File: src/rtl/mips_muldiv_unit.sv
// Iterative MIPS multiply/divide unit with architectural HI/LO registers.
// One shift-add or restoring-division step per cycle; result lands on hi/lo only at completion.
module mips_muldiv_unit #(
  parameter int Data_Width = 32,
  parameter int Cnt_Width  = $clog2(Data_Width)
) (
  input  logic                  clk,
  input  logic                  rst,
  input  logic                  start,
  input  logic [2:0]            op,
  input  logic [Data_Width-1:0] data_in1,
  input  logic [Data_Width-1:0] data_in2,
  output logic                  busy,
  output logic                  done,
  output logic                  div_by_zero,
  output logic [Data_Width-1:0] hi,
  output logic [Data_Width-1:0] lo
);

  localparam int W = Data_Width;
  localparam logic [Cnt_Width-1:0] CNT_LAST = Cnt_Width'(W - 1);

  typedef enum logic [1:0] {IDLE, RUN, DONE} state_t;

  state_t               state;
  state_t               state_nxt;
  logic [Cnt_Width-1:0] cnt;

  // Working register: multiply keeps {partial product, multiplier}; divide keeps {remainder, quotient}.
  logic [2*W:0]         acc;
  logic [W-1:0]         opnd;
  logic                 is_div;
  logic                 neg_q;
  logic                 neg_r;

  logic                 accept;
  logic                 op_mul;
  logic                 op_div;
  logic                 op_signed;
  logic                 op_dbz;
  logic                 s1;
  logic                 s2;
  logic [W-1:0]         mag1;
  logic [W-1:0]         mag2;

  logic [W:0]           mul_sum;
  logic [2*W:0]         mul_nxt;
  logic [2*W:0]         div_sh;
  logic [W:0]           div_diff;
  logic [2*W:0]         div_nxt;
  logic [2*W:0]         step;
  logic [2*W-1:0]       prod;
  logic [W-1:0]         res_hi;
  logic [W-1:0]         res_lo;

  function automatic logic [W-1:0] neg_w(input logic [W-1:0] x);
    return W'(0) - x;
  endfunction

  function automatic logic [2*W-1:0] neg_2w(input logic [2*W-1:0] x);
    return (2*W)'(0) - x;
  endfunction

  function automatic logic [W-1:0] magnitude(input logic [W-1:0] x, input logic sgn);
    return sgn ? neg_w(x) : x;
  endfunction

  always_comb begin
    accept    = start && (state != RUN);
    op_mul    = (op == 3'd0) || (op == 3'd1);
    op_div    = (op == 3'd2) || (op == 3'd3);
    op_signed = (op == 3'd0) || (op == 3'd2);
    op_dbz    = op_div && (data_in2 == '0);
    s1        = op_signed && data_in1[W-1];
    s2        = op_signed && data_in2[W-1];
    mag1      = magnitude(data_in1, s1);
    mag2      = magnitude(data_in2, s2);
  end

  always_comb begin
    mul_sum  = acc[0] ? (acc[2*W:W] + {1'b0, opnd}) : acc[2*W:W];
    mul_nxt  = {mul_sum, acc[W-1:0]} >> 1;
    div_sh   = {acc[2*W-1:0], 1'b0};
    div_diff = div_sh[2*W:W] - {1'b0, opnd};
    div_nxt  = div_diff[W] ? div_sh : {div_diff, div_sh[W-1:1], 1'b1};
    step     = is_div ? div_nxt : mul_nxt;
  end

  // Sign correction applied to the value the final step produces.
  always_comb begin
    prod = neg_q ? neg_2w(step[2*W-1:0]) : step[2*W-1:0];
    if (is_div) begin
      res_lo = neg_q ? neg_w(step[W-1:0]) : step[W-1:0];
      res_hi = neg_r ? neg_w(step[2*W-1:W]) : step[2*W-1:W];
    end else begin
      res_lo = prod[W-1:0];
      res_hi = prod[2*W-1:W];
    end
  end

  always_ff @(posedge clk) begin
    if (rst) state <= IDLE;
    else     state <= state_nxt;
  end

  always_comb begin
    state_nxt = IDLE;
    if (accept) begin
      case (op)
        3'd0, 3'd1: state_nxt = RUN;
        3'd2, 3'd3: state_nxt = op_dbz ? DONE : RUN;
        default:    state_nxt = IDLE;
      endcase
    end else if (state == RUN) begin
      state_nxt = (cnt == '0) ? DONE : RUN;
    end
  end

  always_comb begin
    busy = (state == RUN);
    done = (state == DONE);
  end

  always_ff @(posedge clk) begin
    if (rst) begin
      cnt         <= '0;
      div_by_zero <= 1'b0;
      hi          <= '0;
      lo          <= '0;
    end else begin
      div_by_zero <= accept && op_dbz;
      if (accept) begin
        if (op == 3'd4) hi <= data_in1;
        if (op == 3'd5) lo <= data_in1;
        if ((op_mul || op_div) && !op_dbz) cnt <= CNT_LAST;
      end else if (state == RUN) begin
        if (cnt == '0) begin
          hi <= res_hi;
          lo <= res_lo;
        end else begin
          cnt <= cnt - Cnt_Width'(1);
        end
      end
    end
  end

  // Datapath registers carry no reset; they are always loaded at accept before use.
  always_ff @(posedge clk) begin
    if (accept && (op_mul || (op_div && !op_dbz))) begin
      acc    <= {{(W+1){1'b0}}, (op_div ? mag1 : mag2)};
      opnd   <= op_div ? mag2 : mag1;
      is_div <= op_div;
      neg_q  <= s1 ^ s2;
      neg_r  <= s1 && op_div;
    end else if (state == RUN) begin
      acc <= step;
    end
  end

endmodule

File: config.mk
export PLATFORM = asap7
export DESIGN_NAME = mips_muldiv_unit
export DESIGN_NICKNAME = d
export VERILOG_FILES = /design/src/rtl/mips_muldiv_unit.sv
export SDC_FILE = /design/constraint.sdc
export NUM_CORES = 1
export LEC_CHECK = 0
export BUFFER_PORTS_ARGS = -buffer_cell BUFx2_ASAP7_75t_R
export CAP_MARGIN = 20
export CORE_AREA = 1 1 23.4 23.6
export CORNER = BC
export CTS_CLUSTER_DIAMETER = 40
export DETAILED_ROUTE_END_ITERATION = 10
export DIE_AREA = 0 0 24.4 24.6
export PLACE_DENSITY = 0.82
export SLEW_MARGIN = 5
export SYNTH_ARGS = -nofsm -noshare
export SYNTH_HDL_FRONTEND = slang
export SYNTH_SLANG_ARGS = --single-unit
File: constraint.sdc
# times in ps, capacitances in fF
create_clock -name clk -period 556 [get_ports clk]
set_input_delay 111.2 -clock clk [delete_from_list [all_inputs] [get_ports clk]]
set_output_delay 111.2 -clock clk [all_outputs]
set_load 0.5 [all_outputs]
Yosys cells after proc, flatten, opt, wreduce, memory -nomap -nowiden. Cells that the tools add are included.

Register bits: 172. Input port bits: 70. Output and inout bits: 67. Word-level logic and storage cells: 89.

$add $sub $neg: 8. Equality and inequality tests: 12. Mux-type cells: 31. Bitwise logic cells: 1. Reductions and logical operators: 26.

Operators by type and width (number): $mux W32 (18); $mux W65 (2); $sub A1 B32 Y32 const A (4); $mux W64 (1); $sub A1 B64 Y64 const A (1); $add A33 B32 Y33 (1); $mux W33 (1); $sub A33 B32 Y33 (1); $logic_not A32 Y1 (1); $mux W5 (4); $logic_and A1 B1 Y1 (9); $reduce_and A3 Y1 (3); $mux W2 (4); $ne A2 B1 Y1 const B (4); $eq A3 B2 Y1 const B (2); $eq A3 B3 Y1 const B (2); $reduce_bool A2 Y1 (3); $logic_not A5 Y1 (1); $logic_or A1 B1 Y1 (5); $sub A5 B1 Y5 const B (1); $pmux W2 S2 (1); $reduce_or A2 Y1 (2); $eq A3 B1 Y1 const B (1); $logic_not A3 Y1 (1); other kinds (5) (5).

Longest topological paths before layout. Gate-level depths: netlist of run 1.

Depth after elaboration: 9. Mapped depth: 20. Mapped depth without buffers: 17.

Worst setup path after synthesis of run 1. OpenSTA, ideal clock, no wires.

Path kind: input to register. Start: input port data_in2[4]. End: register acc[29]. Setup time: 15.1 ps. Arrival: 537.7 ps. Data required time: 540.9 ps. Slack: 3.2 ps. Stages: 15. Path buffers: 1. Cells stage by stage: OR5x1 -> OR5x1 -> OR5x1 -> OR3x1 -> OR3x1 -> OR3x1 -> OR4x1 -> OR4x1 -> OR3x1 -> OR5x1 -> AND2x2 -> BUFx3 -> AO32x1 -> AO221x1 -> INVx1.

Longest elaborated chain between the ends: 7.

Ends and longest elaborated chain: from (decl) (RTL line 12) `input logic [Data_Width-1:0] data_in2,`; branches (longest 7 deep; another with $sub A1 B32 Y32); to (signal assigned) (RTL line 150) `acc <= {{(W+1){1'b0}}, (op_div ? mag1 : mag2)};`; to (signal assigned) (RTL line 156) `acc <= step;`; to (decl) (RTL line 30) `logic [2*W:0] acc;`.

Parallel ways; which one is timed is not known. A chain may end at the register's enable or synchronous reset.

Worst setup path in the final report of run 1.
Start: register opnd[0]. End: register hi[28].

Longest elaborated chain between the ends: 9.

Ends and longest elaborated chain: from (decl) (RTL line 31) `logic [W-1:0] opnd;`; from (signal assigned) (RTL line 151) `opnd <= op_div ? mag2 : mag1;`; $sub A33 B32 Y33 or $add A33 B32 Y33 (tied branches) (RTL line 84, 81); $mux W65 or $mux W33 (tied branches) (RTL line 85, 81); $mux W65 * (RTL line 86) `step = is_div ? div_nxt : mul_nxt;`; $sub A1 B64 Y64 or $sub A1 B32 Y32 (tied branches) (RTL line 61, 57); $mux W64 or $mux W32 (tied branches) (RTL line 91, 94); $mux W32 * (RTL line 92) `if (is_div) begin`; $mux W32 * (RTL line 137) `if (cnt == '0) begin`; $mux W32 * (RTL line 136) `end else if (state == RUN) begin`; $mux W32 * (RTL line 132) `if (accept) begin`; to (signal assigned) (RTL line 133) `if (op == 3'd4) hi <= data_in1;`; to (signal assigned) (RTL line 138) `hi <= res_hi;`; to (decl) (RTL line 16) `output logic [Data_Width-1:0] hi,`.

Every way passes the cells marked *; elsewhere a longest branch is shown, timed or not. The select of a mux whose other input is x is not followed.

==> reports/metrics.csv, run 1 <==
stage,metric,value,unit
outcome,run status,finished clean,
timing,Fmax,1840,MHz
critical_path,Reg-to-Reg End,hi[28]$_SDFFE_PP0P_,
cts,H-tree Lvls,4,
critical_path,r2r setup slk,12,ps
yosys,top cell type's share of synthesized area,17.7,%
yosys,"FFs w/ async S/R, synth",0,%
floorplanning,Starting Density,56.6,%
critical_path,Crit path top cell by count,AND3x1,
power,P_leak,211,nW
route,# DRC,0,
critical_path,CP max FO,21,
global_route,largest net degree at the start of global routing,70,
route,final wirelength,8.22,mm
cts,# hold bufs at CTS,0,
critical_path,crit path kind,reg -> reg,
route,DRT Pass-1 Iters,6,
critical_path,cells on worst reg2reg path,18,
cts,CTS max path bufs,2,
critical_path,r2r startpoint,opnd[0]$_DFFE_PP_,
route,post-DR wirelength/cell,3.06,microns
yosys,synthesized area,283,sq um
finish,post-layout util,60.7,%
route,Initial DRC Count,679,
timing,worst slew pin tran,185,ps
finish,area grow syn2layout,7.35,%
critical_path,worst-path cell chain,"INVx1, AND2x2, FAx1, MAJx2, OA211x2, OR2x2, AO21x1, AOI211x1, XNOR2x2, BUFx3, AOI211x1, OR4x1, AND3x1, AND3x1, AND3x1, AND4x1, OA31x2, AO21x1",
cts,CTS buffer count,17,
yosys,Synth area leader,DFFHQNx1,
yosys,"Top FF cell, synth",DFFHQNx1,
global_route,first-pass GRT wire length,12.0,mm
timing,period utilization,97.9,%
finish,# nets final,2580,
placement,GP Congestion,0.653,
cts,"Reg clk slew, reported paths",13,ps
yosys,post-synthesis sequential area ratio,17.7,%
timing,Clock Skew,7.71,ps
power,pwr dens,12800,mW/mm^2
timing,Hold Fails Final Rpt,0,
critical_path,CP max-delay cell,XNOR2x2,
cts,CTS tree,built,
min_path,Worst Hold Class,reg -> reg,
critical_path,Buf/Inv on CP,2,
global_route,global route overflow,0,
route,Avg Vias per Cell,9.19,
timing,RSZ-0062 raised after global routing,no,
yosys,Yosys warning count,1,
critical_path,Setup crit end kind,flop,
critical_path,Crit. Startpoint,opnd[0]$_DFFE_PP_,
placement,cell area after placement,294,sq um
floorplanning,num ports,137,
cts,post_cts resized,0,
cts,CTS root buffer,BUFx8,
power,Peak VDD IR,0.00527,V
timing,min cycle time layout,544,ps
cts,worst skew pair latency,64,ps
floorplanning,CORE AREA,501,sq um
cts,Post-CTS Setup Bufs,0,
global_route,global-route total usage across every layer,15.9,%
floorplanning,full die area,600,sq um
critical_path,CP startpoint kind,flop,
placement,DPL Wire Length,6.54,mm
route,antenna-violating nets left,0,
finish,"commonest non-fill, non-tap cell in the layout",AO21x1,
critical_path,"Data arrival, critical path",597,ps
floorplanning,Die Ht,24.6,microns
global_route,vias in the first global route,21300,
critical_path,CP max stage delay,58,ps
min_path,hold worst-path end,acc[28]$_DFFE_PP_,
timing,fin. max-slew vios,0,
timing,final hold slack,38.8,ps
finish,Antenna diodes,0,
finish,ratio of cells with drive above 1 in the final layout,44.6,%
critical_path,cell family with most CP delay,simple AND/OR/NAND/NOR gates,
finish,most frequent cells in the layout,"AO21x1, AND2x2, XNOR2x2, INVx1, NAND2x1",
placement,port buffer count,136,
cts,Clock Sinks,172,
route,vias,24700,
timing,max_slew headroom,42.2,%
critical_path,WP data required,609,ps
run,Max Cap Viol,0,
yosys,Synth area leaders,"DFFHQNx1, XNOR2x2, AO21x1",
finish,Final Cell Area,304,sq um
yosys,"Net Count, Synth",2511,
yosys,synthesized area per cell,0.116,sq um
timing,Final Setup Violations,0,
power,Design Power,3.90,mW
yosys,Seq cells post-synth,172,
min_path,WHS Path Cells,1,
yosys,post-synth cell types,41,
floorplanning,Die Width,24.4,microns
min_path,beginning of the worst hold path,acc[28]$_DFFE_PP_,
floorplanning,number of cell rows,83,
yosys,Mapped Cells,2439,
stage by stage:
stage               setup WS [ps]  std cells  setup TNS [ps]
finish                       11.6       2687               0
detailed placement          -3.25       2655           -16.2
floorplan                    3.18       2439               0
global route                 5.59       2687               0
global placement             1.87       2654               0
CTS                          24.7       2687               0
worst max-delay path by stage:
| stage | cells past startpoint | slack (ps) | to |
|---|---|---|---|
| after floorplan | 15 | 3 | acc[29]$_DFFE_PP_ |
| final | 18 | 12 | hi[28]$_SDFFE_PP0P_ |
| after CTS | 18 | 25 | hi[28]$_SDFFE_PP0P_ |
| after detailed placement | 16 | -3 | acc[26]$_DFFE_PP_ |
| after global routing | 18 | 6 | hi[28]$_SDFFE_PP0P_ |
| after global placement | 16 | 2 | acc[26]$_DFFE_PP_ |
synth_stat cells, drive strengths merged (24+ instances only):
cell    number
OA21       104
NOR2        65
AND3       106
AOI21       54
AO21       234
NAND2      182
INV        188
AO221       40
BUF        186
OA211      151
AOI211      35
OR2         56
OR3         97
OAI21       24
OR4         33
XOR2        50
MAJ         33
XNOR2      198
AO32        26
AND2       204
DFFHQN     172
AND4        65
registers in the layout, indices dropped and copies added (netlist names):
name         flops
acc             65
hi              32
lo              32
opnd            32
cnt              5
state            2
div_by_zero      1
is_div           1
neg_q            1
neg_r            1
power breakdown:
part           internal [mW]  total, mW  switching (mW)  leakage (nW)
Sequential             0.620      0.741           0.121          27.3
Clock                  0.316      0.604           0.288          7.73
Combinational           1.27       2.56            1.29           176
cell type report:
cell class | count | area (sq um)
multi-input combinational | 1893 | 211
clock inverter | 15 | 5.07
inverter | 188 | 8.27
tap | 166 | 4.84
sequential | 172 | 50.2
fill | 2536 | 197
timing repair buffer | 236 | 19.2
clock buffer | 17 | 5.31
logic make-up after synthesis:
group	synth area share (%)
adders and majority gates	1.67
and+or+nand+nor	27.6
DFF	17.7
AOI/OAI and AO/OA	31.3
buffers and inverters	7.73
xor gates and xnor gates	14.0
routing by layer:
metal	routed length (microns)	part of all wire [%]	GRT usage, %	vias to the layer above
M6	1	0.012	0	4
M5	222	2.7	3.23	6
M1	-	-	-	8812
M3	3840	47	30.9	2510
M2	2640	32	36.4	13100
M7	10	0.12	0.157	-
M4	1500	18	7.21	254
Power figures use the tool's default switching activity.
==> inputs of run 2 (changes only) <==
--- a/config.mk
+++ b/config.mk
@@ -13,6 +13,7 @@
 export DETAILED_ROUTE_END_ITERATION = 10
 export DIE_AREA = 0 0 24.4 24.6
 export PLACE_DENSITY = 0.82
+export SETUP_SLACK_MARGIN = 20.0
 export SLEW_MARGIN = 5
 export SYNTH_ARGS = -nofsm -noshare
 export SYNTH_HDL_FRONTEND = slang
==> reports/metrics.csv, run 2 (synthesis gave the netlist of run 1 again) <==
stage,metric,value,unit,change
finish,area grow syn2layout,6.70,%,was 7.35%
route,post-DR wirelength/cell,3.04,microns,was 3.06 microns
finish,Biggest register,acc,,unchanged
global_route,vias in the first global route,21200,,was 21300
critical_path,CP max FO,14,,was 21
critical_path,Setup crit end kind,flop,,unchanged
finish,"commonest non-fill, non-tap cell in the layout",AO21x1,,unchanged
critical_path,"Data arrival, critical path",581,ps,was 597 ps
timing,worst slew pin tran,199,ps,was 185 ps
timing,fin. max-slew vios,0,,unchanged
route,DRT Pass-1 Iters,4,,was 6
timing,Final Setup Violations,0,,unchanged
finish,ratio of cells with drive above 1 in the final layout,44.4,%,was 44.6%
critical_path,r2r startpoint,opnd[0]$_DFFE_PP_,,unchanged
timing,Fin Setup TNS,0,ps,unchanged
cts,"Reg clk slew, reported paths",13,ps,about the same
power,Peak VDD IR,0.00479,V,was 0.00527 V
floorplanning,Starting Density,56.6,%,unchanged
critical_path,crit path kind,reg -> reg,,unchanged
critical_path,Crit. Startpoint,opnd[0]$_DFFE_PP_,,unchanged
route,antenna-violating nets left,0,,unchanged
timing,Fmax,1900,MHz,was 1840 MHz
power,P_leak,209,nW,was 211 nW
finish,fillcell total,2400,,was 2536
global_route,largest net degree at the start of global routing,57,,was 70
finish,post-layout util,60.4,%,was 60.7%
route,vias,24400,,was 24700
floorplanning,num ports,137,,unchanged
cts,worst skew pair latency,65,ps,was 64 ps
cts,Clock Sinks,172,,unchanged
run,Max Cap Viol,0,,unchanged
placement,cell area after placement,292,sq um,was 294 sq um
floorplanning,Die Width,24.4,microns,unchanged
finish,most frequent cells in the layout,"AO21x1, AND2x2, XNOR2x2, INVx1, NAND2x1",,unchanged
global_route,global-route total usage across every layer,15.8,%,was 15.9%
finish,Final Cell Area,302,sq um,was 304 sq um
global_route,M3 usage,30.7,%,was 30.9%
finish,# nets final,2567,,was 2580
global_route,M4 Resource Use GR,7.24,%,was 7.21%
timing,period utilization,94.9,%,was 97.9%
cts,# hold bufs at CTS,0,,unchanged
timing,Hold Fails Final Rpt,0,,unchanged
placement,GP Congestion,0.671,,was 0.653
timing,Clock Skew,7.25,ps,was 7.71 ps
floorplanning,CORE AREA,501,sq um,unchanged
cts,CTS root buffer,BUFx8,,unchanged
cts,H-tree Lvls,4,,unchanged
route,# DRC,0,,unchanged
route,final wirelength,8.13,mm,was 8.22 mm
power,pwr dens,12900,mW/mm^2,was 12800 mW/mm^2
global_route,first-pass GRT wire length,12.0,mm,about the same
floorplanning,Die Ht,24.6,microns,unchanged
cts,CTS max path bufs,2,,unchanged
route,Initial DRC Count,814,,was 679
floorplanning,number of cell rows,83,,unchanged
min_path,Worst Hold Class,reg -> reg,,unchanged
placement,port buffer count,136,,unchanged
floorplanning,full die area,600,sq um,unchanged
outcome,run status,finished clean,,unchanged
timing,RSZ-0062 raised after global routing,no,,unchanged
critical_path,WP data required,609,ps,about the same
global_route,global route overflow,0,,unchanged
finish,Antenna diodes,0,,unchanged
min_path,beginning of the worst hold path,acc[28]$_DFFE_PP_,,unchanged
cts,CTS tree,built,,unchanged
route,Avg Vias per Cell,9.14,,was 9.19
global_route,M2 Use GR,36.7,%,was 36.4%
placement,DPL Wire Length,6.45,mm,was 6.54 mm
timing,max_slew headroom,37.7,%,was 42.2%
timing,min cycle time layout,527,ps,was 544 ps
cts,CTS buffer count,17,,unchanged
global_route,GRT Max-Usage Layer,M2,,unchanged
critical_path,CP startpoint kind,flop,,unchanged
finish,max reg flops,65,,unchanged
-- run 2: changes by cell type in the layout (fill, tap and decap cells not counted), sizes merged --
| cell | change |
|---|---|
| BUF | -13 |
| INV | +2 |
| CKINVDC | -2 |
-- run 2: layout make-up --
| type | instances | area [sq um] | area share (%) |
|---|---|---|---|
| Multi-Input combinational cell | 1893 | 211 | 69.9 |
| Sequential cell | 172 | 50.2 | 16.6 |
| Timing Repair Buffer | 223 | 17.9 | 5.91 |
| Inverter | 188 | 8.28 | 2.74 |
| Clock buffer | 17 | 5.31 | 1.75 |
| Tap cell | 166 | 4.84 | 1.60 |
| Clock inverter | 15 | 4.51 | 1.49 |
-- run 2: routing by layer --
layer | wire (microns) | vias to the layer above
M7 | 0 | -
M5 | 203 | 8
M1 | - | 8786
M4 | 1560 | 233
M6 | 8 | 0
M3 | 3800 | 2439
M2 | 2560 | 13000
-- run 2: final timing paths --
kind / to / slack (ps) / depth (start not counted)
setup / recovery: hi[28]$_SDFFE_PP0P_ / 29 / 18
hold / removal: acc[28]$_DFFE_PP_ / 39 / 1
setup reg to reg: hi[28]$_SDFFE_PP0P_ / 29 / 18
hold reg to reg: acc[28]$_DFFE_PP_ / 39 / 1
-- run 2: critical path, cell delays in order (launching register included) --
cell      delay, ps
DFFHQNx1         39
INVx1            22
AND2x2           22
FAx1             21
MAJx2            27
OA211x2          26
OR2x2            23
AO21x1           28
AOI211x1         27
XNOR2x2          32
BUFx3            26
AND4x1           26
OR4x1            30
AND3x1           42
AND3x1           30
AND3x1           24
AND4x1           25
OA31x2           22
AO21x1           12
-- run 2: repair_timing --
| item | 4_1_cts | 5_1_grt |
|---|---|---|
| endpoints found under the setup margin | 0 | 2 |
| resized for setup | 0 | 1 |
| setup buffers | 0 | 4 |
-- run 2: power by group --
| part | total [mW] | internal [mW] | leakage (nW) | switching [mW] |
|---|---|---|---|---|
| clock | 0.591 | 0.312 | 7.49 | 0.279 |
| sequential | 0.749 | 0.620 | 27.3 | 0.129 |
| combinational | 2.56 | 1.28 | 175 | 1.28 |
-- run 2: through the flow --
| step | power, mW | hold slack (ps) | setup slack, ps | cells |
|---|---|---|---|---|
| floorplan | 2.91 | 36.1 | 19.1 | 2439 |
| global placement | 3.22 | 37.3 | 9.85 | 2638 |
| detailed placement | 3.25 | 38.3 | 2.08 | 2638 |
| CTS | 3.83 | 38.5 | 30.9 | 2670 |
| global route | 3.97 | 39.8 | 25.5 | 2674 |
| finish | 3.90 | 38.7 | 28.5 | 2674 |
==> inputs of run 3 (changes only) <==
--- a/config.mk
+++ b/config.mk
@@ -7,12 +7,12 @@
 export LEC_CHECK = 0
 export BUFFER_PORTS_ARGS = -buffer_cell BUFx2_ASAP7_75t_R
 export CAP_MARGIN = 20
-export CORE_AREA = 1 1 23.4 23.6
+export CORE_AREA = 0.8 0.8 26.3 26.5
 export CORNER = BC
 export CTS_CLUSTER_DIAMETER = 40
 export DETAILED_ROUTE_END_ITERATION = 10
-export DIE_AREA = 0 0 24.4 24.6
-export PLACE_DENSITY = 0.82
+export DIE_AREA = 0 0 27.1 27.3
+export PLACE_DENSITY = 0.67
 export SETUP_SLACK_MARGIN = 20.0
 export SLEW_MARGIN = 5
 export SYNTH_ARGS = -nofsm -noshare
==> reports/metrics.csv, run 3 (synthesis gave the netlist of run 1 again) <==
stage,metric,value,unit,change
outcome,run status,finished clean,,unchanged
finish,area grow syn2layout,6.79,%,was 6.70%
floorplanning,full die area,740,sq um,was 600 sq um
global_route,vias in the first global route,20500,,was 21200
critical_path,crit path kind,reg -> reg,,unchanged
power,P_leak,209,nW,about the same
timing,Clock Skew,6.32,ps,was 7.25 ps
floorplanning,CORE AREA,654,sq um,was 501 sq um
cts,CTS buffer count,17,,unchanged
timing,Hold Fails Final Rpt,0,,unchanged
global_route,largest net degree at the start of global routing,64,,was 57
global_route,global route overflow,0,,unchanged
finish,max reg flops,65,,unchanged
cts,# hold bufs at CTS,0,,unchanged
global_route,M2 Use GR,32.0,%,was 36.7%
critical_path,Setup crit end kind,flop,,unchanged
global_route,GRT Max-Usage Layer,M2,,unchanged
critical_path,CP max FO,15,,was 14
timing,Final Setup Violations,0,,unchanged
timing,fin. max-slew vios,0,,unchanged
floorplanning,Starting Density,43.4,%,was 56.6%
critical_path,CP startpoint kind,flop,,unchanged
run,Max Cap Viol,0,,unchanged
timing,period utilization,95.0,%,was 94.9%
route,post-DR wirelength/cell,3.11,microns,was 3.04 microns
timing,min cycle time layout,528,ps,was 527 ps
route,# DRC,0,,unchanged
placement,GP Congestion,0.634,,was 0.671
cts,"Reg clk slew, reported paths",11,ps,was 13 ps
power,pwr dens,12800,mW/mm^2,was 12900 mW/mm^2
floorplanning,num ports,137,,unchanged
critical_path,WP data required,607,ps,was 609 ps
global_route,M4 Resource Use GR,6.19,%,was 7.24%
critical_path,cells on worst reg2reg path,17,,was 18
cts,CTS tree,built,,unchanged
global_route,first-pass GRT wire length,12.3,mm,was 12.0 mm
cts,Clock Sinks,172,,unchanged
route,Initial DRC Count,715,,was 814
power,Design Power,3.88,mW,was 3.90 mW
route,Avg Vias per Cell,8.87,,was 9.14
critical_path,"Data arrival, critical path",580,ps,was 581 ps
finish,Biggest register,acc,,unchanged
power,Peak VDD IR,0.00520,V,was 0.00479 V
timing,worst slew pin tran,212,ps,was 199 ps
cts,CTS root buffer,BUFx8,,unchanged
route,antenna-violating nets left,0,,unchanged
timing,max_slew headroom,33.7,%,was 37.7%
cts,CTS max path bufs,2,,unchanged
timing,RSZ-0062 raised after global routing,no,,unchanged
finish,"commonest non-fill, non-tap cell in the layout",AO21x1,,unchanged
cts,worst skew pair latency,64,ps,was 65 ps
power,internal power,2.23,mW,was 2.21 mW
route,final wirelength,8.53,mm,was 8.13 mm
finish,post-route insts no fill,2742,,was 2674
timing,Fmax,1890,MHz,was 1900 MHz
global_route,M3 usage,25.8,%,was 30.7%
power,sequential power share,19.3,%,was 19.2%
global_route,global-route total usage across every layer,13.5,%,was 15.8%
finish,ratio of cells with drive above 1 in the final layout,44.3,%,was 44.4%
cts,H-tree Lvls,4,,unchanged
finish,most frequent cells in the layout,"AO21x1, AND2x2, XNOR2x2, INVx1, NAND2x1",,unchanged
power,Clock power frac,14.7,%,was 15.2%
power,Switch Pwr,1.65,mW,was 1.69 mW
min_path,WHS Path Cells,1,,unchanged
route,vias,24300,,was 24400
placement,DPL Wire Length,6.80,mm,was 6.45 mm
finish,# nets final,2563,,was 2567
power,combinational power share,66.0,%,was 65.6%
floorplanning,Die Ht,27.3,microns,was 24.6 microns
floorplanning,number of cell rows,95,,was 83
placement,port buffer count,136,,unchanged
floorplanning,Die Width,27.1,microns,was 24.4 microns
route,DRT Pass-1 Iters,6,,was 4
power,Sw Share,42.6,%,was 43.3%
finish,fillcell total,3293,,was 2400
timing,Fin Setup TNS,0,ps,unchanged
finish,Antenna diodes,0,,unchanged
placement,Cells after DPL,2708,,was 2638
min_path,Worst Hold Class,reg -> reg,,unchanged
-- run 3: worst paths after layout --
kind,end,startpoint,slack [ps]
worst max-delay path,hi[11]$_SDFFE_PP0P_,opnd[1]$_DFFE_PP_,28
worst min register to register,acc[19]$_DFFE_PP_,acc[19]$_DFFE_PP_,38
worst min-delay path,acc[19]$_DFFE_PP_,acc[19]$_DFFE_PP_,38
worst max register to register,hi[11]$_SDFFE_PP0P_,opnd[1]$_DFFE_PP_,28
-- run 3: worst max-delay path, cell delays in order (launching register included) --
cell and delay, ps:
DFFHQNx1 46, INVx1 27, FAx1 35, MAJx2 24, OA211x2 23, OR2x2 21, AO21x1 27, AOI211x1 27
BUFx3 30, AND3x1 17, OR4x1 47, OA211x2 50, AND4x1 23, OA22x2 21, AO221x1 24, XOR2x2 27
AO21x1 16, OA211x2 20
-- run 3: area by class of cell --
type	count	area (sq um)	share of cell area [%]
Clock buffer	22	6.20	2.05
Clock inverter	10	1.79	0.593
Inverter	188	8.27	2.73
Multi-Input combinational cell	1893	212	69.9
Sequential cell	172	50.2	16.6
Tap cell	238	6.94	2.29
Timing Repair Buffer	219	17.7	5.85
-- run 3: metal layers --
| metal | up-vias | wire length, microns |
|---|---|---|
| M5 | 0 | 151 |
| M3 | 1935 | 3950 |
| M1 | 8778 | - |
| M7 | - | 0 |
| M4 | 161 | 1310 |
| M2 | 13400 | 3120 |
| M6 | 0 | 0 |
-- run 3: metrics by stage --
stage | hold WS, ps | instance area [sq um] | utilization, % | setup slack, ps
finish | 38.5 | 303 | 46.3 | 27.9
floorplan | 36.1 | 283 | - | 19.1
global placement | 37.3 | 294 | 45.0 | 5.31
global route | 39.1 | 303 | 46.3 | 22.2
CTS | 38.2 | 302 | 46.2 | 26.6
detailed placement | 38.0 | 294 | 45.0 | 0.761
-- run 3: repair_timing --
item | 4_1_cts | 5_1_grt
setup endpoints to repair | 0 | 4
setup buffers | 0 | 2
gates resized for setup | 0 | 1
-- run 3: power by group through the flow --
stage	registers, mW	logic [mW]	clock network, mW
floorplan	0.684	2.23	0
global placement	0.759	2.49	0
detailed placement	0.759	2.51	0
CTS	0.746	2.51	0.568
global route	0.753	2.62	0.585
finish	0.747	2.56	0.571
